$ cat src/rtl/wheel_motor_driver_pkg.sv
// Shared action codes and FSM state encoding for the wheel motor drivers.
// The display and the top level reuse these same codes.
package wheel_motor_driver_pkg;

   localparam logic [2:0] ActRev  = 3'b100;
   localparam logic [2:0] ActFwd  = 3'b010;
   localparam logic [2:0] ActStop = 3'b001;

   typedef enum logic [2:0] {
      StIdle     = 3'b000,
      StRampUp   = 3'b001,
      StRun      = 3'b010,
      StRampDown = 3'b011,
      StDead     = 3'b100
   } state_e;

endpackage

$ cat src/rtl/wheel_motor_driver_if.sv
// Wheel action command in, motor-driver signals and debug/status out.
interface wheel_motor_driver_if #(
   parameter int unsigned PWM_BITS = 8
);
   logic [2:0]          action;
   logic                pwm;
   logic                dir;
   logic                brake;
   logic [PWM_BITS-1:0] duty;
   logic [2:0]          state;

   modport master (output action, input pwm, dir, brake, duty, state);
   modport slave  (input action, output pwm, dir, brake, duty, state);
endinterface

$ cat src/rtl/wheel_motor_driver_pwm_gen.sv
// Free-running PWM counter and comparator with a registered output.
module wheel_motor_driver_pwm_gen #(
   parameter int unsigned PWM_BITS = 8
) (
   input  logic                CLOCK_50,
   input  logic                resetn,
   input  logic [PWM_BITS-1:0] duty,
   output logic                pwm
);

   logic [PWM_BITS-1:0] cnt_q;
   logic                pwm_q;

   always_ff @(posedge CLOCK_50 or negedge resetn) begin
      if (!resetn) begin
         cnt_q <= '0;
         pwm_q <= 1'b0;
      end else begin
         cnt_q <= cnt_q + PWM_BITS'(1);
         pwm_q <= (cnt_q < duty);
      end
   end

   assign pwm = pwm_q;

endmodule

$ cat src/rtl/wheel_motor_driver.sv
// One-hot wheel action to PWM/dir/brake, with soft start/stop ramps and a
// brake-only dead time that every direction reversal must pass through.
module wheel_motor_driver
   import wheel_motor_driver_pkg::*;
#(
   parameter int unsigned PWM_BITS    = 8,
   parameter int unsigned MAX_DUTY    = 255,
   parameter int unsigned RAMP_STEP   = 16,
   parameter int unsigned RAMP_DIV    = 50000,
   parameter int unsigned DEAD_CYCLES = 1000
) (
   input logic                 CLOCK_50,
   input logic                 resetn,
   wheel_motor_driver_if.slave bus
);

   localparam int unsigned PresW = (RAMP_DIV > 1) ? $clog2(RAMP_DIV) : 1;
   localparam int unsigned DeadW = (DEAD_CYCLES > 1) ? $clog2(DEAD_CYCLES) : 1;
   localparam logic [PWM_BITS:0]   StepW   = (PWM_BITS + 1)'(RAMP_STEP);
   localparam logic [PWM_BITS:0]   MaxW    = (PWM_BITS + 1)'(MAX_DUTY);
   localparam logic [PWM_BITS-1:0] MaxDuty = PWM_BITS'(MAX_DUTY);

   logic [2:0]          act_meta_q, act_s_q;
   logic [PresW-1:0]    presc_q;
   logic                tick;
   state_e              state_q, state_d;
   logic [PWM_BITS-1:0] duty_q, duty_d;
   logic [DeadW-1:0]    dead_q, dead_d;
   logic                dir_q, dir_d;
   logic                brake_q, brake_d;
   logic                cmd_fwd, cmd_rev, cmd_same;
   logic [PWM_BITS:0]   duty_up, duty_dn;
   logic [PWM_BITS-1:0] duty_up_sat, duty_dn_sat, duty_gated;
   logic                pwm;

   // action is asynchronous to CLOCK_50
   always_ff @(posedge CLOCK_50 or negedge resetn) begin
      if (!resetn) begin
         act_meta_q <= ActStop;
         act_s_q    <= ActStop;
         presc_q    <= '0;
      end else begin
         act_meta_q <= bus.action;
         act_s_q    <= act_meta_q;
         presc_q    <= tick ? '0 : presc_q + PresW'(1);
      end
   end

   assign tick     = (presc_q == PresW'(RAMP_DIV - 1));
   assign cmd_fwd  = (act_s_q == ActFwd);
   assign cmd_rev  = (act_s_q == ActRev);
   assign cmd_same = dir_q ? cmd_fwd : cmd_rev;

   // One extra bit so the ramp saturates instead of wrapping
   assign duty_up     = {1'b0, duty_q} + StepW;
   assign duty_dn     = {1'b0, duty_q} - StepW;
   assign duty_up_sat = (duty_up >= MaxW) ? MaxDuty : duty_up[PWM_BITS-1:0];
   assign duty_dn_sat = ({1'b0, duty_q} <= StepW) ? '0 : duty_dn[PWM_BITS-1:0];

   always_ff @(posedge CLOCK_50 or negedge resetn) begin
      if (!resetn) begin
         state_q <= StIdle;
         duty_q  <= '0;
         dead_q  <= '0;
         dir_q   <= 1'b1;
         brake_q <= 1'b1;
      end else begin
         state_q <= state_d;
         duty_q  <= duty_d;
         dead_q  <= dead_d;
         dir_q   <= dir_d;
         brake_q <= brake_d;
      end
   end

   always_comb begin
      state_d = state_q;
      duty_d  = duty_q;
      dead_d  = dead_q;
      dir_d   = dir_q;
      unique case (state_q)
         StIdle: begin
            duty_d = '0;
            dead_d = '0;
            if (cmd_fwd || cmd_rev) begin
               dir_d   = cmd_fwd;
               state_d = StRampUp;
            end
         end
         StRampUp: begin
            if (!cmd_same) begin
               state_d = StRampDown;
            end else if (tick) begin
               duty_d = duty_up_sat;
               if (duty_up_sat == MaxDuty) state_d = StRun;
            end
         end
         StRun: begin
            duty_d = MaxDuty;
            if (!cmd_same) state_d = StRampDown;
         end
         StRampDown: begin
            if (cmd_same) begin
               state_d = StRampUp;
            end else if (tick) begin
               duty_d = duty_dn_sat;
               if (duty_dn_sat == '0) begin
                  state_d = StDead;
                  dead_d  = '0;
               end
            end
         end
         StDead: begin
            duty_d = '0;
            if (dead_q == DeadW'(DEAD_CYCLES - 1)) begin
               state_d = StIdle;
               dead_d  = '0;
            end else begin
               dead_d = dead_q + DeadW'(1);
            end
         end
         default: begin
            state_d = StIdle;
            duty_d  = '0;
            dead_d  = '0;
         end
      endcase
   end

   always_comb begin
      brake_d = (state_d == StIdle) || (state_d == StDead);
   end

   assign duty_gated = brake_q ? '0 : duty_q;

   wheel_motor_driver_pwm_gen #(
      .PWM_BITS(PWM_BITS)
   ) u_pwm_gen (
      .CLOCK_50(CLOCK_50),
      .resetn  (resetn),
      .duty    (duty_gated),
      .pwm     (pwm)
   );

   assign bus.pwm   = pwm;
   assign bus.dir   = dir_q;
   assign bus.brake = brake_q;
   assign bus.duty  = duty_q;
   assign bus.state = state_q;

endmodule
$ cat src/flat_wrapper.sv
// flat-port wrapper written by rule: the top's interface ports become plain ports
module wheel_motor_driver_flat import wheel_motor_driver_pkg::*;
#(
   parameter int unsigned PWM_BITS    = 8,
   parameter int unsigned MAX_DUTY    = 255,
   parameter int unsigned RAMP_STEP   = 16,
   parameter int unsigned RAMP_DIV    = 50000,
   parameter int unsigned DEAD_CYCLES = 1000
)
  (CLOCK_50, resetn, bus_action, bus_pwm, bus_dir, bus_brake, bus_duty, bus_state);
  wheel_motor_driver_if #(.PWM_BITS(PWM_BITS)) bus_i ();
  input logic CLOCK_50;
  input logic resetn;
  input wire logic [$bits(bus_i.action)-1:0] bus_action;
  output wire logic [$bits(bus_i.pwm)-1:0] bus_pwm;
  output wire logic [$bits(bus_i.dir)-1:0] bus_dir;
  output wire logic [$bits(bus_i.brake)-1:0] bus_brake;
  output wire logic [$bits(bus_i.duty)-1:0] bus_duty;
  output wire logic [$bits(bus_i.state)-1:0] bus_state;
  assign bus_i.action = bus_action;
  assign bus_pwm = bus_i.pwm;
  assign bus_dir = bus_i.dir;
  assign bus_brake = bus_i.brake;
  assign bus_duty = bus_i.duty;
  assign bus_state = bus_i.state;
  wheel_motor_driver #(.PWM_BITS(PWM_BITS), .MAX_DUTY(MAX_DUTY), .RAMP_STEP(RAMP_STEP), .RAMP_DIV(RAMP_DIV), .DEAD_CYCLES(DEAD_CYCLES)) u_core (.CLOCK_50(CLOCK_50), .resetn(resetn), .bus(bus_i));
endmodule
$ cat config.mk
export PLATFORM = asap7
export DESIGN_NAME = wheel_motor_driver_flat
export DESIGN_NICKNAME = d
export VERILOG_FILES = /design/src/rtl/wheel_motor_driver_pkg.sv /design/src/rtl/wheel_motor_driver_if.sv /design/src/rtl/wheel_motor_driver_pwm_gen.sv /design/src/rtl/wheel_motor_driver.sv /design/src/flat_wrapper.sv
export SDC_FILE = /design/constraint.sdc
export NUM_CORES = 1
export LEC_CHECK = 0
export BUFFER_PORTS_ARGS = -buffer_cell BUFx2_ASAP7_75t_R
export CORE_AREA = 1 1 10.5 10.7
export CORNER = WC
export CTS_CLUSTER_SIZE = 16
export DETAILED_ROUTE_END_ITERATION = 16
export DIE_AREA = 0 0 11.5 11.7
export PLACE_DENSITY = 0.69
export REMOVE_ABC_BUFFERS = 1
export SLEW_MARGIN = 40
export SYNTH_ARGS = -nofsm -noshare
export SYNTH_HDL_FRONTEND = slang
export SYNTH_SLANG_ARGS = --single-unit
export TNS_END_PERCENT = 20
$ cat constraint.sdc
# times in ps, capacitances in fF
create_clock -name CLOCK_50 -period 1800 [get_ports CLOCK_50]
set_clock_uncertainty 15 [all_clocks]
set_input_delay 360 -clock CLOCK_50 [delete_from_list [all_inputs] [get_ports CLOCK_50]]
set_output_delay 360 -clock CLOCK_50 [all_outputs]
set_load 1 [all_outputs]
# ---- Word-level counts from Yosys, hierarchy flattened
# Index checks and enable logic that the tools add are counted.
dict set report word_totals {
  elab_cells 68
  input_bits 5
  register_bits 54
  out_inout_bits 14
}
dict set report op_classes {
  mux 25
  bitwise 1
  eq_ne 15
  n_reduce_logical 9
  order_cmp 3
  add_sub_neg 5
}
# op n
set op_table {}
lappend op_table {{$mux 8} 7}
lappend op_table {{$mux 10} 4}
lappend op_table {{$pmux 10 s3} 1}
lappend op_table {{$mux 3} 9}
lappend op_table {{$pmux 8 s3} 1}
lappend op_table {{$add 16x1->16 const B} 1}
lappend op_table {{$eq 16x16->1 const B} 1}
lappend op_table {{$mux 16} 1}
lappend op_table {{$pmux 3 s5} 1}
lappend op_table {{$add 10x1->10 const B} 1}
lappend op_table {{$eq 10x10->1 const B} 1}
lappend op_table {{$add 8x5->9 const B} 1}
lappend op_table {{$eq 3x2->1 const B} 3}
lappend op_table {{$eq 3x3->1 const B} 3}
lappend op_table {{$ge 9x8->1 const B} 1}
lappend op_table {{$add 8x1->8 const B} 1}
lappend op_table {{$eq 8x8->1 const B} 1}
lappend op_table {{$le 8x5->1 const B} 1}
lappend op_table {{$logic_not 8->1} 1}
lappend op_table {{$lt 8x8->1} 1}
lappend op_table {{$ne 2x1->1 const B} 4}
lappend op_table {{$reduce_and 4->1} 2}
lappend op_table {{$sub 8x5->8 const B} 1}
lappend op_table {{$logic_not 3->1} 2}
lappend op_table {{7 further kinds} 8}

# ---- Depth between registers and ports, before layout
# Gate-level depths: netlist of the first run.
dict set report logic_depth {
  depth_word 10
  mapped_depth 8
  depth_no_buf 6
}

# ---- Modules after synthesis
# A second synthesis of the first run with hierarchy kept.
dict set report hier_totals {
  cells_unflattened 300
  area_unflattened_um2 44.688
}
# module area_each_um2 cells_each seq_area_each_um2 n_inst
set by_module_without_submodules {}
lappend by_module_without_submodules {wheel_motor_driver 37.952 262 17.059 1}
lappend by_module_without_submodules {wheel_motor_driver_pwm_gen 6.736 38 3.412 1}

# ---- Worst setup path after synthesis of the first run
# OpenSTA, ideal clock, no wires.
dict set report synth_path {
  path_type {register to register}
  start {register u_core.presc_q[0]}
  end {register u_core.presc_q[14]}
  path_buffers 0
  setup_slack_ps 1214.0
  arrival_time_ps 537.2
  setup_time_ps 33.8
  synth_period_minus_slack_ps 586.0
  required_time_ps 1751.2
  stages_incl_launch_ff 7
  cell_sequence {DFFASRHQNx1 > OR4x2 > OR5x2 > OR4x2 > OR4x1 > XOR2x2 > AND2x2}
}
dict set report synth_via {
  elab_chain_cells 2
  elab_cells_between_ends 3
  classes_between {add/sub: 1; eq/ne: 1; mux: 1}
}
# item line_no
set synth_lines {}
lappend synth_lines {{start: declaration} wheel_motor_driver.sv:24} ;# logic [PresW-1:0] presc_q;
lappend synth_lines {{start signal: assignment} wheel_motor_driver.sv:45} ;# presc_q <= tick ? '0 : presc_q + PresW'(1);
lappend synth_lines {{$add 16x1->16 or $eq 16x16->1 (tied branches)} {wheel_motor_driver.sv:45, wheel_motor_driver.sv:49}}
lappend synth_lines {{$mux 16 (*)} wheel_motor_driver.sv:45}
# Every way passes the cells marked *; elsewhere a longest branch is shown, timed or not.
# A chain may end at the register's enable or synchronous reset.

# ---- Worst setup path after layout of the first run
dict set report layout_path {
  start {register u_core.duty_q[4] (netlist: u_core.bus.duty[4])}
  end {output bus_duty[4]}
}
# item line_no
set layout_rtl {}
lappend layout_rtl {{start: declaration} wheel_motor_driver.sv:27} ;# logic [PWM_BITS-1:0] duty_q, duty_d;
lappend layout_rtl {{start signal: assignment} wheel_motor_driver.sv:69} ;# duty_q <= duty_d;
lappend layout_rtl {{end: declaration} flat_wrapper.sv:18} ;# output wire logic [$bits(bus_i.duty)-1:0] bus_duty;
# No word-level cell between the ends.

==> run metrics, run 1 <==
Post-Syn Area per Cell about 0.15 um2; Routed WL per cell 1.660 um; Setup crit end kind output port; Vias about 2,900; DIE WIDTH roughly 12 um; Clock Tree Buf Depth 2; max frequency between 1 and 1.5 GHz; row count 35; DRC Markers 0; antenna-violating nets left 0; Pre-antenna DRT Iters 4; post-synthesis adder-cell area fraction less than 1%; IO Pins 19; Cells after Synth ~300; Synth area leaders DFFASRHQNx1, OA21x2, INVx1, XOR2x2, OR3x1; final wirelength between 700 and 800 um; period utilisation layout 40.21%; layout cell share with drive strength beyond 1 around 28%; CP Max Fanout 10; VDD IR-drop max between 500 and 600 uV; H-tree depth 2; largest net degree at the start of global routing 36; Hold Buf Count CTS 0; Worst Setup Slack post-DPL 1186 ps; hpwl dp ~540 um; Worst Path Required 1425 ps; CTS tree done; Yosys cell types 31; initial drt markers 56; routing usage on M2 between 10% and 20%; diodes inserted 0; register area 20.47 um2; Slew headroom between 40% and 50%; Seq/Total Area, Yosys 47.21%; vias in the first global route 2,660; most frequent cell after synthesis DFFASRHQNx1; compound-gate portion of the synthesized area 19.30%; leading area contributor after synthesis DFFASRHQNx1; main combinational cell family by area after synthesis simple AND/OR/NAND/NOR gates; number of fillers in the final layout between 500 and 600; top cell type's share of synthesized area 47.21%; Most used DFF post-synth DFFASRHQNx1; count of clock tree sinks 54; Mapped Area around 43 um2; via/cell ratio around 6.6; Layout area overhead 12.98%; status complete, no violations; final worst slack around 1100 ps; multi-input logic area 20.46 um2; Clock Latency Late Sink 90 ps; Root Buffer Master BUFx2; M4 usage under 10%; Tmin final around 720 ps; Post-CTS Setup Inserts 0; die area between 100 and 150 um2; synthesis-stage register bit count 54; hold crit path type register to register; routability cong. approximately 0.54; Critical Path AT around 350 ps; M3 GRT Util 14.28%; Final nets between 300 and 400; Setup violations, final 0; CTS buffer count 5; Initial Utilization around 49%; Die Span Y 11.70 um; post-CTS sizing 0; xor/xnor share of the synthesized area just under 6%; Pwr per Cell Area roughly 1500 nW/um2; Core ar. about 89 um2; RSZ-0062 raised after global routing false; max-cap viol count 0; top post-synthesis cells by count DFFASRHQNx1, INVx1, OA21x2; grt ovf 0; worst-margin pin slew about 170 ps; Reg clk slew, reported paths about 73 ps; CP Class register to output port; first-pass GRT wire length 1204 um; synth warn 1; port bufs 18; static leakage around 490 nW; gr usage total approximately 6.8%; Fin. Hold Viols 0; GRT busiest layer M2; Critical Path Start Type register; fraction of registers with async set/reset between 90% and 100%; setup_tns 0 ps; Slew Limit Fails 0; Simple-Gate Fraction of Synth Area 21.05%
## per-layer routing
| metal | routed length [um] | share of wire, % |
|---|---|---|
| M2 | 271 | 38 |
| M5 | 14 | 1.9 |
| M6 | 0 | 0 |
| M7 | 0 | 0 |
| M4 | 62 | 8.6 |
| M3 | 374 | 52 |
## state kept, by name, indices dropped and copies added, names as in the netlist
| name | flops |
|---|---|
| u_core.presc_q | 16 |
| u_core.bus.state | 3 |
| u_core.dead_q | 10 |
| u_core.u_pwm_gen.pwm | 1 |
| u_core.bus.brake | 1 |
| u_core.bus.duty | 8 |
| u_core.u_pwm_gen.cnt_q | 8 |
| u_core.bus.dir | 1 |
| u_core.act_meta_q | 3 |
| u_core.act_s_q | 3 |
## metrics by stage
stage	cell area, um2	utilization (%)	std cells	hold WS (ps)	power (mW)
3_3_place_gp	48.38	54.17	427	53.56	0.05954
6_report	48.99	54.86	435	50.97	0.07112
4_1_cts	48.99	54.86	435	50.82	0.07136
2_1_floorplan	44.95	-	338	52.23	0.05261
5_1_grt	48.99	54.86	435	54.08	0.07448
3_5_place_dp	48.39	54.19	427	53.65	0.05976
## power breakdown
group / switching, mW / internal, mW / leakage (nW)
clock network: 0.00881 / 0.00314 / 8.13
logic: 0.0167 / 0.0155 / 363
registers: 0.00374 / 0.0228 / 114
total: 0.0292 / 0.0414 / 486
## layout by cell type, fill, tap and decap left out
cell type	count
OR4x1	10
AO31x2	2
AO32x1	2
NAND2x1	11
NOR2x1	14
AOI21x1	9
OA211x2	5
BUFx3	1
OR2x2	11
DFFASRHQNx1	54
INVx4	1
NOR3x1	1
OR4x2	3
AO222x2	1
AO21x1	16
AO21x2	1
AOI22x1	1
AO221x1	2
OA21x2	18
TIEHIx1	54
AND4x1	5
AND3x1	12
OAI22x1	1
OAI21x1	11
OR3x1	17
MAJx2	3
XOR2x2	10
OR5x2	2
INVx1	38
BUFx2	24
AND2x2	13
XNOR2x2	6
AO22x1	5
INVx3	1
## worst paths after layout
path                                       from                   end  slack [ps]  cells past startpoint
max                          u_core.bus.duty[4]           bus_duty[4]        1076                      2
min                        u_core.act_meta_q[0]     u_core.act_s_q[0]          51                      1
max reg2reg                   u_core.presc_q[0]    u_core.presc_q[14]        1190                      6
min reg2reg                u_core.act_meta_q[0]     u_core.act_s_q[0]          51                      1
max in group asynchronous                resetn     u_core.act_s_q[0]        1296                      2
min in group asynchronous                resetn  u_core.act_meta_q[1]         264                      1
## worst max-delay path, stage by stage (launching register included)
cell and delay [ps]:
DFFASRHQNx1 154, INVx1 62, BUFx2 46
## logic make-up after synthesis
family | count (synthesis)
adders and majority gates | 3
other | 1
DFF | 54
AOI/OAI and AO/OA | 74
buffers and inverters | 48
xor gates and xnor gates | 16
and+or+nand+nor | 99
## cell type report
class	instances	area share, %
clock buffers	6	0.8929
clock inverters	2	0.3274
inverters	38	3.393
multi-input cells	192	41.76
flip-flops and latches	54	41.79
well taps	70	4.167
tie cells	54	4.821
repair buffers	19	2.857
Power figures use the tool's default switching activity.
==> run 2, diff against run 1 <==
clock period = 690 ps   (was 1800 ps; I/O delays follow)
==> run metrics, run 2 (synthesized netlist as in run 1, its figures left out) <==
status complete, no violations; number of fillers in the final layout 476; initial drt markers 76; Slew headroom ~56%; hpwl dp 512.8 um; CTS buffer count 5; most frequent cells in the layout DFFASRHQNx1, TIEHIx1, INVx1, BUFx2, OA21x2; gr usage total 6.304%; period utilisation layout around nine tenths; diodes inserted 0; multi-input logic area about 20 um2; Setup violations, final 0; largest net degree at the start of global routing 38; first-pass GRT wire length approximately 1100 um; hold crit path type input pin to async pin; IO Pins 19; Vias about 2,800; Die Span Y roughly 12 um; max reg flops 16; Initial Utilization between 40 and 50%; post-CTS sizing 0; Hold Buf Count CTS 0; final wirelength a little under 700 um; Slew Limit Fails 0; most flop-heavy register u_core.presc_q; via/cell ratio 6.387; Overall Power between 150 and 200 uW; Pwr per Cell Area approximately 3800 nW/um2; count of clock tree sinks 54; max frequency approximately 1.6 GHz; RSZ-0062 raised after global routing false; Non-Filler Instances approximately 440; routability cong. ~0.53; Critical Path Start Type register; Post-Route Utilization 55.59%; setup_tns 0 ps; Final nets roughly 370; Post-CTS Setup Inserts 0; H-tree depth 2; Fin. Hold Viols 0; Routed WL per cell about 1.5 um; Setup crit end kind register; layout cell share with drive strength beyond 1 between 20% and 30%; VDD IR-drop max 1133 uV; Hold Slack between 10 and 15 ps; Root Buffer Master BUFx2; port bufs 18; Layout area overhead 14.49%; grt ovf 0; DIE WIDTH between 10 and 15 um; register area around 20 um2; largest registers u_core.presc_q (16), u_core.dead_q (10); antenna-violating nets left 0; die area about 130 um2; Reg clk slew, reported paths slightly below 70 ps; vias in the first global route 2,651; CP Class register to register; DRC Markers 0; Inst Count DP between 400 and 500; Clock Latency Late Sink approximately 86 ps; Core ar. approximately 89 um2; max-cap viol count 0; worst-margin pin slew approximately 140 ps; Tmin final roughly 610 ps; Clock Tree Buf Depth 2; Worst Path Required 736 ps; CP Max Fanout 6; CTS tree done; static leakage 500.1 nW; Pre-antenna DRT Iters 3; row count 35; Critical Path AT 660 ps; R2R Setup Slk 76 ps
## run 2: cell types whose count changed in the layout (fill, tap and decap cells not counted), sizes merged
cell / change
BUF: +4
INV: -2
## run 2: final cells by class
type,count,share of cell area (%)
sequential,54,41.23
multi-input combinational,192,41.20
tie,54,4.758
tap,70,4.112
timing repair buffer,21,3.700
inverter,38,3.348
clock buffer,8,1.645
## run 2: worst max-delay path, cell delays in order, from the launching register on
cell and delay [ps]:
DFFASRHQNx1 131, OR4x2 94, OR5x2 103, OR4x2 84
OR4x1 77, XOR2x2 57, AND2x2 27
## run 2: where the power goes
| group | leakage [nW] | switching, mW | total, mW | internal [mW] |
|---|---|---|---|---|
| clock network | 13.2 | 0.0212 | 0.0368 | 0.0155 |
| logic | 373 | 0.0422 | 0.0834 | 0.0409 |
| registers | 114 | 0.00992 | 0.0695 | 0.0595 |
## run 2: per-layer routing
layer | wire [um] | GRT usage [%]
M7 | 0 | 0
M4 | 42 | 1.852
M6 | 0 | 0
M2 | 267 | 14.01
M3 | 351 | 13.52
M5 | 12 | 1.301
## run 2: stage by stage
stage | worst slack (ps) | cell area [um2]
final | 76.19 | 49.64
after global routing | 66.65 | 49.64
after CTS | 75.57 | 49.21
after detailed placement | 89.03 | 48.39
after global placement | 93.77 | 48.38
after floorplan | 104.0 | 44.95
## run 2: path summary, 6_finish.rpt
path                       cells after the start                  from              endpoint
setup / recovery                               6     u_core.presc_q[0]    u_core.presc_q[14]
min in group CLOCK_50                          1         bus_action[1]  u_core.act_meta_q[1]
setup reg to reg                               6     u_core.presc_q[0]    u_core.presc_q[14]
max in group asynchronous                      3                resetn    u_core.presc_q[13]
hold / removal                                 1                resetn  u_core.act_meta_q[0]
hold reg to reg                                1  u_core.act_meta_q[2]     u_core.act_s_q[2]
==> run 3, diff against run 2 <==
--- a/config.mk
+++ b/config.mk
@@ -7,3 +7,3 @@
 export LEC_CHECK = 0
-export BUFFER_PORTS_ARGS = -buffer_cell BUFx2_ASAP7_75t_R
+export BUFFER_PORTS_ARGS = -buffer_cell BUFx4_ASAP7_75t_R
 export CORE_AREA = 1 1 10.5 10.7
@@ -19,2 +19,2 @@
 export SYNTH_SLANG_ARGS = --single-unit
-export TNS_END_PERCENT = 20
+export TNS_END_PERCENT = 5
==> constraint.sdc (replaced) <==
# times in ps, capacitances in fF
create_clock -name CLOCK_50 -period 690 [get_ports CLOCK_50]
set_clock_uncertainty 15 [all_clocks]
set_input_delay 103.5 -clock CLOCK_50 [delete_from_list [all_inputs] [get_ports CLOCK_50]]
set_output_delay 103.5 -clock CLOCK_50 [all_outputs]
set_load 1 [all_outputs]
==> run metrics, run 3 (synthesized netlist as in run 1, its figures left out) <==
H-tree depth 2; count of clock tree sinks 54; Setup crit end kind register; CTS tree done; total length of routed M3 wires 348 um; DRC Markers 0; r2r startpoint u_core.presc_q[0]; Overall Power about 190 uW; largest registers u_core.presc_q (16), u_core.dead_q (10); Initial Utilization between 40% and 50%; Root Buffer Master BUFx2; gr usage total around 6.3%; Clock Latency Late Sink 85 ps; Post-CTS Setup Inserts 0; routability cong. 0.5586; Tmin final 614.3 ps; DIE WIDTH around 12 um; Routed WL per cell ~1.5 um; M2 Wirelength 266 um; via/cell ratio 6.461; setup_tns 0 ps; Reg2Reg Depth 6; antenna-violating nets left 0; port bufs 18; R2R Setup Slk ~76 ps; status complete, no violations; CTS buffer count 5; Setup violations, final 0; row count 35; max reg flops 16; grt ovf 0; DP Area around 49 um2; max frequency around 1.6 GHz; hpwl dp around 520 um; CP Class register to register; die area 134.6 um2; final instance area 50.18 um2; Fin. Hold Viols 0; layout cell share with drive strength beyond 1 28.53%; most frequent cells in the layout DFFASRHQNx1, TIEHIx1, INVx1, OA21x2, BUFx4; Core ar. 89.30 um2; Pwr per Cell Area 3730 nW/um2; IO Pins 19; hold crit path type input pin to async pin; Layout area overhead 15.74%; vias in the first global route roughly 2,600; Critical Path Start Type register; RR Endpoint u_core.presc_q[14]; CP Max Fanout 6; first-pass GRT wire length ~1100 um; period utilisation layout 89.02%; initial drt markers 23; Pre-antenna DRT Iters 2; final wirelength approximately 680 um; M4 WL between 40 and 50 um; Vias 2,830; Clock Tree Buf Depth 2; VDD IR-drop max around 1200 uV; largest net degree at the start of global routing 25; diodes inserted 0; RSZ-0062 raised after global routing false; Slew headroom around 54%; Final nets roughly 370; most flop-heavy register u_core.presc_q; static leakage approximately 520 nW; Worst Path Required 734 ps; Hold Slack 16.12 ps; Reg clk slew, reported paths between 60 and 70 ps; Die Span Y about 12 um; number of fillers in the final layout approximately 470; Critical Path AT roughly 660 ps; Post-Route Utilization a little under three fifths; max-cap viol count 0; worst-margin pin slew 146.0 ps; Slew Limit Fails 0
[run 3: cell count changes in the layout (fill, tap and decap cells not counted)]
cell     before  now
BUFx4         0   18
BUFx2        24    9
BUFx3         1    0
BUFx10        2    0
BUFx12f       0    2
BUFx12        1    0
[run 3: metal layers]
metal  global-route usage [%]  share of wire [%]  up-vias
M1                          -                  -     1101
M2                      14.18                 39     1601
M3                      13.26                 51      109
M4                      1.705                6.9       19
M5                      1.858                2.1        0
M6                          0                  0        0
M7                          0                  0        -
[run 3: what timing repair did]
item                                   in CTS  in global routing
gates resized for setup                     0                  0
hold buffers                                1                  3
endpoints found under the hold margin       8                  3
[run 3: how the worst max path moves through the flow]
stage / start / to / slack (ps)
finish: u_core.presc_q[0] / u_core.presc_q[14] / 76
global route: u_core.presc_q[0] / u_core.presc_q[14] / 68
CTS: u_core.presc_q[0] / u_core.presc_q[14] / 77
detailed placement: u_core.presc_q[0] / u_core.presc_q[14] / 88
global placement: u_core.presc_q[0] / u_core.presc_q[14] / 94
floorplan: u_core.presc_q[0] / u_core.presc_q[14] / 104
[run 3: cell type report]
| class | count | area (um2) | area share, % |
|---|---|---|---|
| tie | 54 | 2.362 | 4.707 |
| multi-input combinational | 192 | 20.46 | 40.76 |
| timing repair buffer | 24 | 2.654 | 5.288 |
| tap | 70 | 2.041 | 4.067 |
| clock buffer | 6 | 0.5395 | 1.075 |
| inverter | 38 | 1.662 | 3.312 |
| sequential | 54 | 20.47 | 40.79 |
[run 3: where the power goes]
part / internal [mW] / switching (mW)
clock: 0.00968 / 0.0202
combinational: 0.0454 / 0.0421
sequential: 0.0595 / 0.00985
[run 3: stage by stage]
stage / instances / setup slack (ps)
2_1_floorplan: 338 / 104.0
4_1_cts: 435 / 76.90
3_3_place_gp: 426 / 93.72
5_1_grt: 438 / 68.29
3_5_place_dp: 428 / 88.38
6_report: 438 / 75.74
[run 3: worst max-delay path: stages (launching register included)]
cell	delay [ps]
DFFASRHQNx1	130
OR4x2	95
OR5x2	103
OR4x2	85
OR4x1	76
XOR2x2	56
AND2x2	27
